**src/rtl/ram256x8_loader.sv**
```systemverilog
// Byte-stream loader for a 256x8 RAM: writes a handshaked stream to addresses 0..LEN-1,
// keeps an additive checksum, and optionally reads the region back to verify it.
module ram256x8_loader #(
  parameter bit VERIFY_EN = 1'b1
) (
  input  logic       RWCLK,
  input  logic       RESET,
  input  logic       START,
  input  logic [8:0] LEN,
  input  logic [7:0] DIN,
  input  logic       DIN_VALID,
  output logic       DIN_READY,
  output logic       WEN,
  output logic [7:0] WADDR,
  output logic [7:0] WD,
  output logic       REN,
  output logic [7:0] RADDR,
  input  logic [7:0] RD,
  output logic       BUSY,
  output logic       DONE,
  output logic       ERR,
  output logic [7:0] CSUM
);

  typedef enum logic [2:0] {
    StIdle, StLoad, StWflush, StVerify, StCheck, StFin
  } state_e;

  state_e     state_q, state_d;
  logic [8:0] len_q, len_d;
  logic [8:0] cnt_q, cnt_d;
  logic [7:0] csum_q, csum_d;
  logic [7:0] vsum_q, vsum_d;
  logic       rvld_q, rvld_d;
  logic       din_ready_q, din_ready_d;
  logic       wen_q, wen_d;
  logic [7:0] waddr_q, waddr_d;
  logic [7:0] wd_q, wd_d;
  logic       ren_q, ren_d;
  logic [7:0] raddr_q, raddr_d;
  logic       busy_q, busy_d;
  logic       done_q, done_d;
  logic       err_q, err_d;
  logic [7:0] vsum_final;

  // The last read's data is folded in while comparing, so CHECK needs no extra capture cycle.
  assign vsum_final = vsum_q + RD;

  always_comb begin
    state_d     = state_q;
    len_d       = len_q;
    cnt_d       = cnt_q;
    csum_d      = csum_q;
    vsum_d      = vsum_q;
    rvld_d      = ren_q;
    din_ready_d = din_ready_q;
    wen_d       = 1'b0;
    waddr_d     = waddr_q;
    wd_d        = wd_q;
    ren_d       = 1'b0;
    raddr_d     = raddr_q;
    done_d      = 1'b0;
    err_d       = err_q;

    case (state_q)
      StIdle: begin
        if (START) begin
          if (LEN != 9'd0 && LEN <= 9'd256) begin
            len_d       = LEN;
            csum_d      = 8'd0;
            vsum_d      = 8'd0;
            err_d       = 1'b0;
            cnt_d       = 9'd0;
            din_ready_d = 1'b1;
            state_d     = StLoad;
          end else begin
            err_d  = 1'b1;
            done_d = 1'b1;
          end
        end
      end
      StLoad: begin
        if (DIN_VALID && din_ready_q) begin
          wen_d   = 1'b1;
          waddr_d = cnt_q[7:0];
          wd_d    = DIN;
          csum_d  = csum_q + DIN;
          cnt_d   = cnt_q + 9'd1;
          // 9-bit compare so LEN=256 ends on count, not on the 8-bit address wrapping.
          if (cnt_q + 9'd1 == len_q) begin
            din_ready_d = 1'b0;
            state_d     = StWflush;
          end
        end
      end
      StWflush: begin
        if (VERIFY_EN) begin
          ren_d   = 1'b1;
          raddr_d = 8'd0;
          cnt_d   = 9'd1;
          state_d = StVerify;
        end else begin
          state_d = StFin;
        end
      end
      StVerify: begin
        if (rvld_q) begin
          vsum_d = vsum_q + RD;
        end
        if (cnt_q == len_q) begin
          state_d = StCheck;
        end else begin
          ren_d   = 1'b1;
          raddr_d = cnt_q[7:0];
          cnt_d   = cnt_q + 9'd1;
        end
      end
      StCheck: begin
        vsum_d  = vsum_final;
        err_d   = (vsum_final != csum_q);
        state_d = StFin;
      end
      StFin: begin
        done_d  = 1'b1;
        state_d = StIdle;
      end
      default: state_d = StIdle;
    endcase

    busy_d = (state_d != StIdle);
  end

  always_ff @(posedge RWCLK or negedge RESET) begin
    if (!RESET) begin
      state_q     <= StIdle;
      len_q       <= 9'd0;
      cnt_q       <= 9'd0;
      csum_q      <= 8'd0;
      vsum_q      <= 8'd0;
      rvld_q      <= 1'b0;
      din_ready_q <= 1'b0;
      wen_q       <= 1'b0;
      waddr_q     <= 8'd0;
      wd_q        <= 8'd0;
      ren_q       <= 1'b0;
      raddr_q     <= 8'd0;
      busy_q      <= 1'b0;
      done_q      <= 1'b0;
      err_q       <= 1'b0;
    end else begin
      state_q     <= state_d;
      len_q       <= len_d;
      cnt_q       <= cnt_d;
      csum_q      <= csum_d;
      vsum_q      <= vsum_d;
      rvld_q      <= rvld_d;
      din_ready_q <= din_ready_d;
      wen_q       <= wen_d;
      waddr_q     <= waddr_d;
      wd_q        <= wd_d;
      ren_q       <= ren_d;
      raddr_q     <= raddr_d;
      busy_q      <= busy_d;
      done_q      <= done_d;
      err_q       <= err_d;
    end
  end

  assign DIN_READY = din_ready_q;
  assign WEN       = wen_q;
  assign WADDR     = waddr_q;
  assign WD        = wd_q;
  assign REN       = ren_q;
  assign RADDR     = raddr_q;
  assign BUSY      = busy_q;
  assign DONE      = done_q;
  assign ERR       = err_q;
  assign CSUM      = csum_q;

endmodule

```
**config.mk**
```make
export PLATFORM = asap7
export DESIGN_NAME = ram256x8_loader
export DESIGN_NICKNAME = d
export VERILOG_FILES = /design/src/rtl/ram256x8_loader.sv
export SDC_FILE = /design/constraint.sdc
export NUM_CORES = 1
export LEC_CHECK = 0
export BUFFER_PORTS_ARGS = -buffer_cell BUFx2_ASAP7_75t_R
export CAP_MARGIN = 10
export CORE_MARGIN = 1
export CORE_UTILIZATION = 35
export CORNER = BC
export CTS_BUF_LIST = BUFx16f_ASAP7_75t_R
export DETAILED_ROUTE_END_ITERATION = 12
export HOLD_SLACK_MARGIN = 12.0
export PLACE_DENSITY_LB_ADDON = 0.12
export SYNTH_ARGS = -nofsm -noshare
export SYNTH_HDL_FRONTEND = slang
export SYNTH_SLANG_ARGS = --single-unit
```
**constraint.sdc**
```tcl
# times in ps, capacitances in fF
create_clock -name RWCLK -period 308 [get_ports RWCLK]
set_input_delay 61.6 -clock RWCLK [delete_from_list [all_inputs] [get_ports RWCLK]]
set_output_delay 61.6 -clock RWCLK [all_outputs]
set_load 2 [all_outputs]
```
=== Yosys cells after proc, flatten, opt, wreduce, memory -nomap -nowiden ===
Cells that the tools add are included.

* Input bits: 29
* Register bits: 68
* Output and inout bits: 38
* Word-level logic and storage cells: 84

* Order comparisons: 1
* Muxes and demuxes: 33
* Eq/ne operators: 14
* $add $sub $neg: 3
* Reduce and logical (&&, ||, !) cells: 18

{| class="wikitable"
|+ Operator list
! kind !! number
|-
| $mux 8 || 5
|-
| $mux 9 || 4
|-
| $pmux 9 s4 || 1
|-
| $pmux 8 s2 || 2
|-
| $pmux 8 s3 || 1
|-
| $eq 9x9->1 || 2
|-
| $add 8x8->8 || 2
|-
| $mux 3 || 5
|-
| $pmux 3 s5 || 1
|-
| $ne 2x2->1 const B || 6
|-
| $mux 1 || 10
|-
| $reduce_and 5->1 || 2
|-
| $add 9x1->9 const B || 1
|-
| $le 9x9->1 const B || 1
|-
| $reduce_bool 9->1 || 1
|-
| $ne 8x8->1 || 1
|-
| $pmux 1 s2 || 4
|-
| $reduce_and 4->1 || 2
|-
| $eq 3x2->1 const B || 2
|-
| $eq 3x3->1 const B || 2
|-
| $reduce_and 2->1 || 3
|-
| $reduce_bool 2->1 || 3
|-
| $reduce_bool 3->1 || 2
|-
| $reduce_bool 4->1 || 1
|-
| other kinds (4) || 5
|}

=== Depth between registers and ports, before layout ===
Gate-level depths: netlist of the first run.

* Depth after elaboration: 6
* Gate-level depth with buffers: 13
* Depth with buffers taken out: 13

=== Worst setup path before layout of the first run ===
OpenSTA, ideal clock, no wires.

* Path kind: register to register
* From: register csum_q[0] (netlist: CSUM[0])
* To: register csum_q[7] (netlist: CSUM[7])
* Buffers on the path: 0
* Path slack: 23.1 ps
* Required time: 293.0 ps
* Clock period less this slack: 284.9 ps
* Stages on the path, launching flop included: 14
* Data arrival time: 269.9 ps
* Library setup time: 15.0 ps
* Cells stage by stage: DFFASRHQNx1 -> INVx1 -> NAND2x1 -> MAJx2 -> MAJx2 -> MAJx2 -> AOI21x1 -> AO21x1 -> FAx1 -> INVx1 -> FAx1 -> XOR2x2 -> AO21x1 -> AO32x1

* Word-level cells in the longest chain between the ends: 3

{| class="wikitable"
|+ RTL lines
! element !! RTL line !! RTL
|-
| start, declared || 32 || <nowiki>logic [7:0] csum_q, csum_d;</nowiki>
|-
| start signal, assigned || 154 || <nowiki>csum_q <= csum_d;</nowiki>
|-
| $add 8x8->8 || 87 || <nowiki>csum_d = csum_q + DIN;</nowiki>
|-
| $mux 8 || 83 || <nowiki>if (DIN_VALID && din_ready_q) begin</nowiki>
|-
| $pmux 8 s2 || 65 || <nowiki>case (state_q)</nowiki>
|}

Every way passes these cells. The select of a mux whose other input is x is not followed.
A chain may end at the register's enable or synchronous reset.

=== Final worst setup path of the first run ===
Same ends and word-level chain as after synthesis.

==> impl_metrics.yaml, run 1 <==
sta:
  setup_viol: 0
  worstMarginPinSlew_ps: 117
  drv_slew: 0
  period_share_pct: 93.5
  finalHoldViolations: 0
  max_freq_mhz: 3470
  worst_slack_ps: 20.1
  period_needed_ps: 288
  grt_setup_unrepaired: "false"
  clock_skew_ps: 3.24
  max_slew_margin_pct: 63.4
  setup_tns_ps: 0
worst_setup_path:
  path_cells: "INVx1 > NAND2x1 > MAJx2 > MAJx2 > MAJx2 > AOI21x1 > AO21x1 > FAx1 > INVx1 > FAx1 > XOR2x2 > AO21x1 > AO32x1"
  cp-end-kind: "flip-flop"
  slowest_stage: "DFFASRHQNx1"
  rr_startpoint: "CSUM[0]$_DFFE_PN0P_"
  cp_data_required_time_ps: 330
  crit_path_start: "CSUM[0]$_DFFE_PN0P_"
  critPathLaunchType: "flip-flop"
  critical_path_class: "flip-flop to flip-flop"
  crit_top_cell: "MAJx2"
  path_delay_family: "adder cells"
  crit_buf_inv: 2
  worst_path_largest_cell_delay_ps: 47
  worstPathMaxFanout: 3
  worstPathArrival_ps: 310
power_and_ir_drop:
  swShare_pct: 32.2
  p_per_area_nw_per_um2: 14600
  comb_power_share_pct: 35.2
  total_leakage_power_nw: 46.2
  p_sw_mw: 0.357
  p_seq_share_pct: 26.3
  cellInternalPower_mw: 0.753
  peakVddDrop_uv: 3540
  power.share.clock_pct: 38.5
synth:
  ys_types: 40
  yosys-top-cells-area: "DFFASRHQNx1, AO21x1, XNOR2x2, INVx1, OA21x2"
  synthArstFlopShare_pct: 100
  synth-compound-area-share_pct: 21.8
  synth-xor-area-share_pct: 9.73
  syn_area_um2: 62.9
  ys_seq_area_share_pct: 41.0
  synth_comb_area_leader: "compound AO/OA/AOI/OAI gates"
  synthAdderAreaFrac_pct: 2.87
  syn_avg_cell_area_um2: 0.140
  yosysWarnings: 1
  ys.flop_type: "DFFASRHQNx1"
  synth.ff_latch_count: 68
  synth.top_cells.by_count: "INVx1, DFFASRHQNx1, AO21x1, NAND2x1, OA21x2"
  yosysMostFrequentCell: "INVx1"
  synth_cells: 449
  yosys.area.top_type_share_pct: 41.0
  synthSimpleGateAreaFrac_pct: 16.3
  yosysTopAreaCell: "DFFASRHQNx1"
place:
  port_buffers: 66
  dp_cells: 674
  hpwl_mm: 1.00
  dp_slack_ps: 9.82
  gp_congestion: 0.538
job:
  maxCapViolCount: 0
clock_network:
  cts_setup_buffers: 0
  cts_max_path_buffers: 2
  cts_buffers: 9
  holdBufCountCts: 0
  cts_tree: "done"
  htreeDepth: 3
  post_cts_resized: 0
  cts.sink_count: 68
  cts_root_buf: "BUFx16f"
  clkTransAtPathRegs_ps: 8
  clk_latency_ps: 38
floorplanning:
  io_pins: 67
  placementRows: 49
  dieHeight_um: 15.4
  dieArea_um2: 237
  start_util_pct: 35.7
  die_w_um: 15.4
  coreArea_um2: 176
global_routing:
  track_usage_pct: 6.86
  grt_overflow: 0
  grt_pass1_wl_mm: 2.09
  grt_pass1_vias: 4229
  grt_max_degree: 38
min_path:
  min_from: "REN$_DFF_PN0_"
  hp-class: "flip-flop to flip-flop"
layout:
  synthToLayoutAreaGrowth_pct: 21.1
  fill_cells: 953
  finalNonFillerCells: 690
  fin_nets: 621
  antennaDiodeCount: 0
  drive_gt1_share_pct: 32.9
  ff_latch_area_um2: 25.8
  multiInputGateArea_um2: 31.9
routing:
  routed_via_density: 6.45
  drtPass1Iterations: 3
  drtAntennaViolNets: 0
  drt_iter0_markers: 104
  post-route-drc-count: 0
  vias: 4452
  routedWlPerCell_um: 1.91
  drt-total-wl_mm: 1.32
run_status:
  status: "complete, no violations"
-- per-stage QoR --
stage | hold slack (ps) | total power [mW] | utilization [%] | instance area (um^2)
after global placement | 33.0 | 0.684 | 41.3 | 72.9
after detailed placement | 33.7 | 0.686 | 41.3 | 72.9
after global routing | 34.7 | 1.14 | 43.2 | 76.2
after CTS | 33.8 | 1.12 | 43.2 | 76.2
final | 33.5 | 1.11 | 43.2 | 76.2
after floorplan | 36.8 | 0.641 | - | 65.9
-- worst register-to-register path, delay by kind of cell (launching register included) --
family                     cells  stage delay, ps
adders and majority gates      5              94
buffers and inverters          2              27
xor gates and xnor gates       1              32
AOI/OAI and AO/OA              4              57
and+or+nand+nor                1              16
DFF                            1              47
-- logic make-up (layout without fill, tap and decap cells) --
family                   count (synthesis)  count (layout)
XOR/XNOR                                38              38
AND/OR/NAND/NOR                        112             112
AO/OA/AOI/OAI                          127             127
flip-flops                              68              68
buffers and inverters                   92             168
adder cells (fa/ha/maj)                 11              11
other                                    1              68
-- placed cells by master (no fill, tap or decap), types with 4 or more instances in the layout --
cell type / instances
FAx1: 5
BUFx16f: 9
MAJx2: 6
OR4x1: 12
OA21x2: 26
AO21x1: 46
AND3x1: 14
BUFx3: 14
AND2x2: 11
INVx1: 72
XOR2x2: 12
TIEHIx1: 68
AO32x1: 5
OA211x2: 6
XNOR2x2: 24
OR2x2: 6
OAI21x1: 22
DFFASRHQNx1: 68
OR3x1: 13
AOI21x1: 7
OR5x1: 4
OR3x2: 4
BUFx2: 66
NAND2x1: 27
NOR2x1: 18
-- area by class of cell --
cell class / instances / share of cell area (%)
timing repair buffer: 81 / 8.11
multi-input combinational: 288 / 41.8
tie: 68 / 3.90
sequential: 68 / 33.8
inverter: 71 / 4.21
clock inverter: 7 / 0.574
clock buffer: 9 / 3.79
tap: 98 / 3.75
-- per-layer routing --
metal	track usage (%)	vias to the layer above	routed length, um
M1	-	1692	-
M2	14.3	2530	510
M3	14.2	185	672
M4	2.79	45	90
M5	2.07	0	46
M6	0	0	0
M7	0	-	0
-- worst paths after layout --
check,end,slack [ps],cells after the start
worst min register to register,rvld_q$_DFF_PN0_,33,1
min in group asynchronous,RADDR[2]$_DFFE_PN0P_,40,1
worst max register to register,CSUM[7]$_DFFE_PN0P_,20,13
max in group asynchronous,WD[1]$_DFFE_PN0P_,195,2
worst min-delay path,rvld_q$_DFF_PN0_,33,1
worst max-delay path,CSUM[7]$_DFFE_PN0P_,20,13
-- sequential cells by signal (all words and copies together), names as in the netlist, 3 cells and up --
signal and cells:
RADDR 8, vsum_q 8, state_q 3, CSUM 8, cnt_q 9, WADDR 8
len_q 9, WD 8
-- power groups by stage --
stage          Combinational [mW]  Sequential [mW]  Clock [mW]
6_report                    0.391            0.292       0.427
5_1_grt                     0.406            0.293       0.445
4_1_cts                     0.391            0.292       0.433
3_5_place_dp                0.390            0.296           0
3_3_place_gp                0.388            0.295           0
2_1_floorplan               0.349            0.293           0
Note: power is estimated with default switching activity, not from simulation.
==> inputs of run 2 (changes only) <==
Settings changed: CORE_UTILIZATION 35 to 59.
==> run 2 against run 1 <==
  * Via count up 2.0%
  * Sequential power about the same
  * Global-route usage up 3.7 points
  * Die area down 36%
  * Non-clock buffer count down 1
==> impl_metrics.yaml, run 2 (same netlist as run 1, synthesis figures left out) <==
worst_setup_path:
  worstPathMaxFanout: 3
  crit_top_cell: "MAJx2"
  worst_r2r_path_depth: 13
  critPathLaunchType: "flip-flop"
  path_cells: "INVx1 > NAND2x1 > MAJx2 > MAJx2 > MAJx2 > AOI21x1 > AO21x1 > FAx1 > INVx1 > FAx1 > XOR2x2 > AO21x1 > AO32x1"
  cp-end-kind: "flip-flop"
  r2r_setup_slack_ps: 18
  worstPathArrival_ps: 314
  r2r_end: "CSUM[7]$_DFFE_PN0P_"
  worst_path_largest_cell_delay_ps: 46
  slowest_stage: "DFFASRHQNx1"
  critical_path_class: "flip-flop to flip-flop"
  rr_startpoint: "CSUM[0]$_DFFE_PN0P_"
  cp_data_required_time_ps: 332
routing:
  drtAntennaViolNets: 0
  drt_iter0_markers: 92
  vias: 4540
  drtPass1Iterations: 4
  routedWlPerCell_um: 1.86
  routed_via_density: 6.83
  drt-total-wl_mm: 1.24
  post-route-drc-count: 0
min_path:
  hp-class: "flip-flop to flip-flop"
  hold_path_end: "rvld_q$_DFF_PN0_"
  hold_depth: 1
  min_from: "REN$_DFF_PN0_"
layout:
  postLayoutCellArea_um2: 75.4
  layout_common_cells: "INVx1, DFFASRHQNx1, TIEHIx1"
  synthToLayoutAreaGrowth_pct: 19.8
  fill_cells: 551
  ff_latch_area_um2: 25.8
  multiInputGateArea_um2: 31.9
  final_core_util_pct: 73.6
  antennaDiodeCount: 0
  drive_gt1_share_pct: 33.0
  fin_nets: 620
  mostFrequentLayoutCell: "INVx1"
  top_regs: "cnt_q: 9 flops, len_q: 9 flops"
place:
  port_buffers: 66
  gp_congestion: 0.541
  hpwl_um: 954
  post_dp_cell_area_um2: 72.1
sta:
  drv_slew: 0
  worstMarginPinSlew_ps: 116
  hold_ws_ps: 34.9
  period_share_pct: 94.2
  max_slew_margin_pct: 63.7
  setup_viol: 0
  clock_skew_ps: 2.89
  grt_setup_unrepaired: "false"
  setup_tns_ps: 0
  finalHoldViolations: 0
  period_needed_ps: 290
  max_freq_mhz: 3450
run_status:
  status: "complete, no violations"
floorplanning:
  die_w_um: 12.3
  coreArea_um2: 102
  placementRows: 37
  dieHeight_um: 12.3
  io_pins: 67
  dieArea_um2: 152
  start_util_pct: 61.4
global_routing:
  track_usage_pct: 10.6
  grt_pass1_wl_mm: 2.05
  grt_overflow: 0
  grt_max_degree: 37
  grt_pass1_vias: 4489
clock_network:
  cts_tree: "done"
  cts.sink_count: 68
  post_cts_resized: 0
  cts_setup_buffers: 0
  clk_latency_ps: 38
  cts_max_path_buffers: 2
  cts_root_buf: "BUFx16f"
  holdBufCountCts: 0
  htreeDepth: 3
  cts_buffers: 9
  clkTransAtPathRegs_ps: 9
power_and_ir_drop:
  finalPower_mw: 1.11
  total_leakage_power_nw: 46.1
  peakVddDrop_uv: 6070
  p_per_area_nw_per_um2: 14700
job:
  maxCapViolCount: 0
==> run 2: changes by cell type in the layout (fill, tap and decap cells not counted) <==
cell and delta:
BUFx3 -1, INVx1 -1, INVx2 +2, INVx4 -1
==> run 2: area by class of cell <==
class	instances	area share (%)
tie cells	68	3.94
clock buffers	9	3.83
multi-input cells	288	42.3
clock inverters	7	0.561
well taps	74	2.86
repair buffers	80	8.08
inverters	71	4.25
flip-flops and latches	68	34.2
==> run 2: worst max path at each step <==
stage / depth (start not counted) / slack [ps] / end / startpoint
6_report: 13 / 18 / CSUM[7]$_DFFE_PN0P_ / CSUM[0]$_DFFE_PN0P_
5_1_grt: 13 / 6 / CSUM[7]$_DFFE_PN0P_ / CSUM[0]$_DFFE_PN0P_
4_1_cts: 13 / 18 / CSUM[7]$_DFFE_PN0P_ / CSUM[0]$_DFFE_PN0P_
3_5_place_dp: 13 / 5 / CSUM[7]$_DFFE_PN0P_ / DIN[0]
3_3_place_gp: 13 / 8 / CSUM[7]$_DFFE_PN0P_ / DIN[0]
2_1_floorplan: 13 / 23 / CSUM[7]$_DFFE_PN0P_ / CSUM[0]$_DFFE_PN0P_
==> run 2: power by group <==
group	leakage [nW]	switching [mW]	internal, mW
combinational	35.3	0.181	0.214
clock	3.18	0.153	0.272
sequential	7.64	0.0255	0.266
total	46.1	0.359	0.753
==> run 2: through the flow <==
stage                     setup WS (ps)  instances
after detailed placement           5.05        649
after floorplan                    23.1        516
final                              17.9        665
after global routing               5.66        665
after CTS                          18.4        665
after global placement             8.26        649
==> run 2: critical path, delay by kind of cell, from the launching register on <==
| kind | cells | cell delay (ps) |
|---|---|---|
| and+or+nand+nor | 1 | 18 |
| adders and majority gates | 5 | 95 |
| xor gates and xnor gates | 1 | 32 |
| DFF | 1 | 46 |
| buffers and inverters | 2 | 26 |
| AOI/OAI and AO/OA | 4 | 58 |
==> run 2: per-layer routing <==
layer,GRT usage [%],vias to the layer above,part of all wire (%),wire (um)
M7,0,-,0,0
M6,0,0,0,0
M5,3.94,2,5.0,62
M4,2.96,66,8.6,107
M3,24.7,248,55,687
M2,19.7,2534,31,381
M1,-,1690,-,-
==> inputs of run 3 (changes only) <==
Settings changed: MAX_ROUTING_LAYER from default to M5.
==> run 3 against run 2 <==
  * Combinational power hardly changed
  * Wire length is 0.16% higher
  * Largest power group unchanged
  * Largest cell class unchanged
  * Core utilization is 0.13 points lower
  * Sequential share of layout area is 0.060 points higher
  * Sequential power hardly changed
  * Via count is 0.75% lower
  * Critical path depth stayed put
  * Die area stayed put
  * Global-route usage is 2.9 points higher
  * Total power is 0.98% lower
==> impl_metrics.yaml, run 3 (same netlist as run 1, synthesis figures left out) <==
clock_network:
  cts.sink_count: 68
  holdBufCountCts: 0
  post_cts_resized: 0
  cts_tree: "done"
  cts_buffers: 9
  cts_setup_buffers: 0
  htreeDepth: 3
  clkTransAtPathRegs_ps: 8
  cts_max_path_buffers: 2
  clk_latency_ps: 37
  cts_root_buf: "BUFx16f"
global_routing:
  grt_pass1_wl_mm: 2.01
  grt_overflow: 0
  track_usage_pct: 13.4
  grt_pass1_vias: 4363
  grt_max_degree: 37
worst_setup_path:
  critPathLaunchType: "flip-flop"
  cp_data_required_time_ps: 330
  worstPathArrival_ps: 312
  worst_r2r_path_depth: 13
  cp-end-kind: "flip-flop"
  worstPathMaxFanout: 3
  critical_path_class: "flip-flop to flip-flop"
routing:
  drtAntennaViolNets: 0
  drt_iter0_markers: 163
  routed_via_density: 6.80
  vias: 4506
  post-route-drc-count: 0
  routedWlPerCell_um: 1.87
  drtPass1Iterations: 3
  drt-total-wl_mm: 1.24
floorplanning:
  dieHeight_um: 12.3
  coreArea_um2: 102
  placementRows: 37
  die_w_um: 12.3
  io_pins: 67
  start_util_pct: 61.4
  dieArea_um2: 152
sta:
  finalHoldViolations: 0
  max_slew_margin_pct: 64.1
  setup_viol: 0
  drv_slew: 0
  worstMarginPinSlew_ps: 115
  period_share_pct: 94.0
  setup_tns_ps: 0
  max_freq_mhz: 3450
  period_needed_ps: 290
  clock_skew_ps: 2.63
  grt_setup_unrepaired: "false"
layout:
  fin_nets: 620
  layout_common_cells: "INVx1, DFFASRHQNx1, TIEHIx1"
  mostFrequentLayoutCell: "INVx1"
  postLayoutCellArea_um2: 75.3
  drive_gt1_share_pct: 32.8
  final_core_util_pct: 73.4
  synthToLayoutAreaGrowth_pct: 19.6
  fill_cells: 554
  top_regs: "cnt_q: 9 flops, len_q: 9 flops"
  antennaDiodeCount: 0
  finalNonFillerCells: 663
run_status:
  status: "complete, no violations"
place:
  gp_congestion: 0.595
  port_buffers: 66
  dp_cells: 649
  hpwl_um: 957
  post_dp_cell_area_um2: 72.1
power_and_ir_drop:
  swShare_pct: 31.9
  cellInternalPower_mw: 0.750
  comb_power_share_pct: 35.8
  finalPower_mw: 1.10
  p_seq_share_pct: 26.5
  power.share.clock_pct: 37.7
  peakVddDrop_uv: 5500
  p_sw_mw: 0.351
  p_per_area_nw_per_um2: 14600
  total_leakage_power_nw: 46.0
min_path:
  hp-class: "flip-flop to flip-flop"
  hold_depth: 1
job:
  maxCapViolCount: 0
[run 3: cell count changes in the layout (fill, tap and decap cells not counted)]
cell,delta
INVx3,-1
INVx2,-1
[run 3: per-stage QoR]
step	hold WS (ps)	setup slack [ps]
final	34.9	18.5
after global placement	33.0	8.36
after detailed placement	35.1	5.21
after CTS	35.2	18.5
after global routing	37.3	9.02
after floorplan	36.8	23.1
[run 3: per-layer routing]
| metal | global-route usage (%) | vias to the layer above | wire length (um) |
|---|---|---|---|
| M5 | 3.42 | 0 | 50 |
| M3 | 23.8 | 248 | 694 |
| M7 | - | - | 0 |
| M2 | 20.4 | 2514 | 390 |
| M6 | - | 0 | 0 |
| M4 | 2.33 | 56 | 104 |
| M1 | - | 1688 | - |
[run 3: worst paths after layout]
check / from / end / slack, ps
worst max-delay path: CSUM[0]$_DFFE_PN0P_ / CSUM[7]$_DFFE_PN0P_ / 18
worst min-delay path: REN$_DFF_PN0_ / rvld_q$_DFF_PN0_ / 35
worst max register to register: CSUM[0]$_DFFE_PN0P_ / CSUM[7]$_DFFE_PN0P_ / 18
worst min register to register: REN$_DFF_PN0_ / rvld_q$_DFF_PN0_ / 35
max in group asynchronous: RESET / len_q[7]$_DFFE_PN0P_ / 196
min in group asynchronous: RESET / vsum_q[6]$_DFFE_PN0P_ / 41
[run 3: layout make-up]
| class | count | area, um^2 | share of cell area [%] |
|---|---|---|---|
| Multi-Input combinational cell | 288 | 31.9 | 42.4 |
| Sequential cell | 68 | 25.8 | 34.2 |
| Timing Repair Buffer | 80 | 6.09 | 8.10 |
| Inverter | 71 | 3.21 | 4.26 |
| Tie cell | 68 | 2.97 | 3.95 |
| Clock buffer | 9 | 2.89 | 3.83 |
| Tap cell | 74 | 2.16 | 2.87 |
| Clock inverter | 5 | 0.292 | 0.387 |
[run 3: power by group through the flow]
stage / Combinational (mW) / Sequential [mW] / Clock (mW)
2_1_floorplan: 0.349 / 0.293 / 0
5_1_grt: 0.407 / 0.293 / 0.427
6_report: 0.394 / 0.292 / 0.415
3_5_place_dp: 0.391 / 0.295 / 0
4_1_cts: 0.393 / 0.292 / 0.417
3_3_place_gp: 0.385 / 0.295 / 0
[run 3: worst max-delay path, stage by stage (launching register included)]
cell and delay [ps]:
DFFASRHQNx1 46, INVx1 14, NAND2x1 18, MAJx2 20
MAJx2 20, MAJx2 19, AOI21x1 6, AO21x1 20
FAx1 16, INVx1 13, FAx1 19, XOR2x2 32
AO21x1 13, AO32x1 17
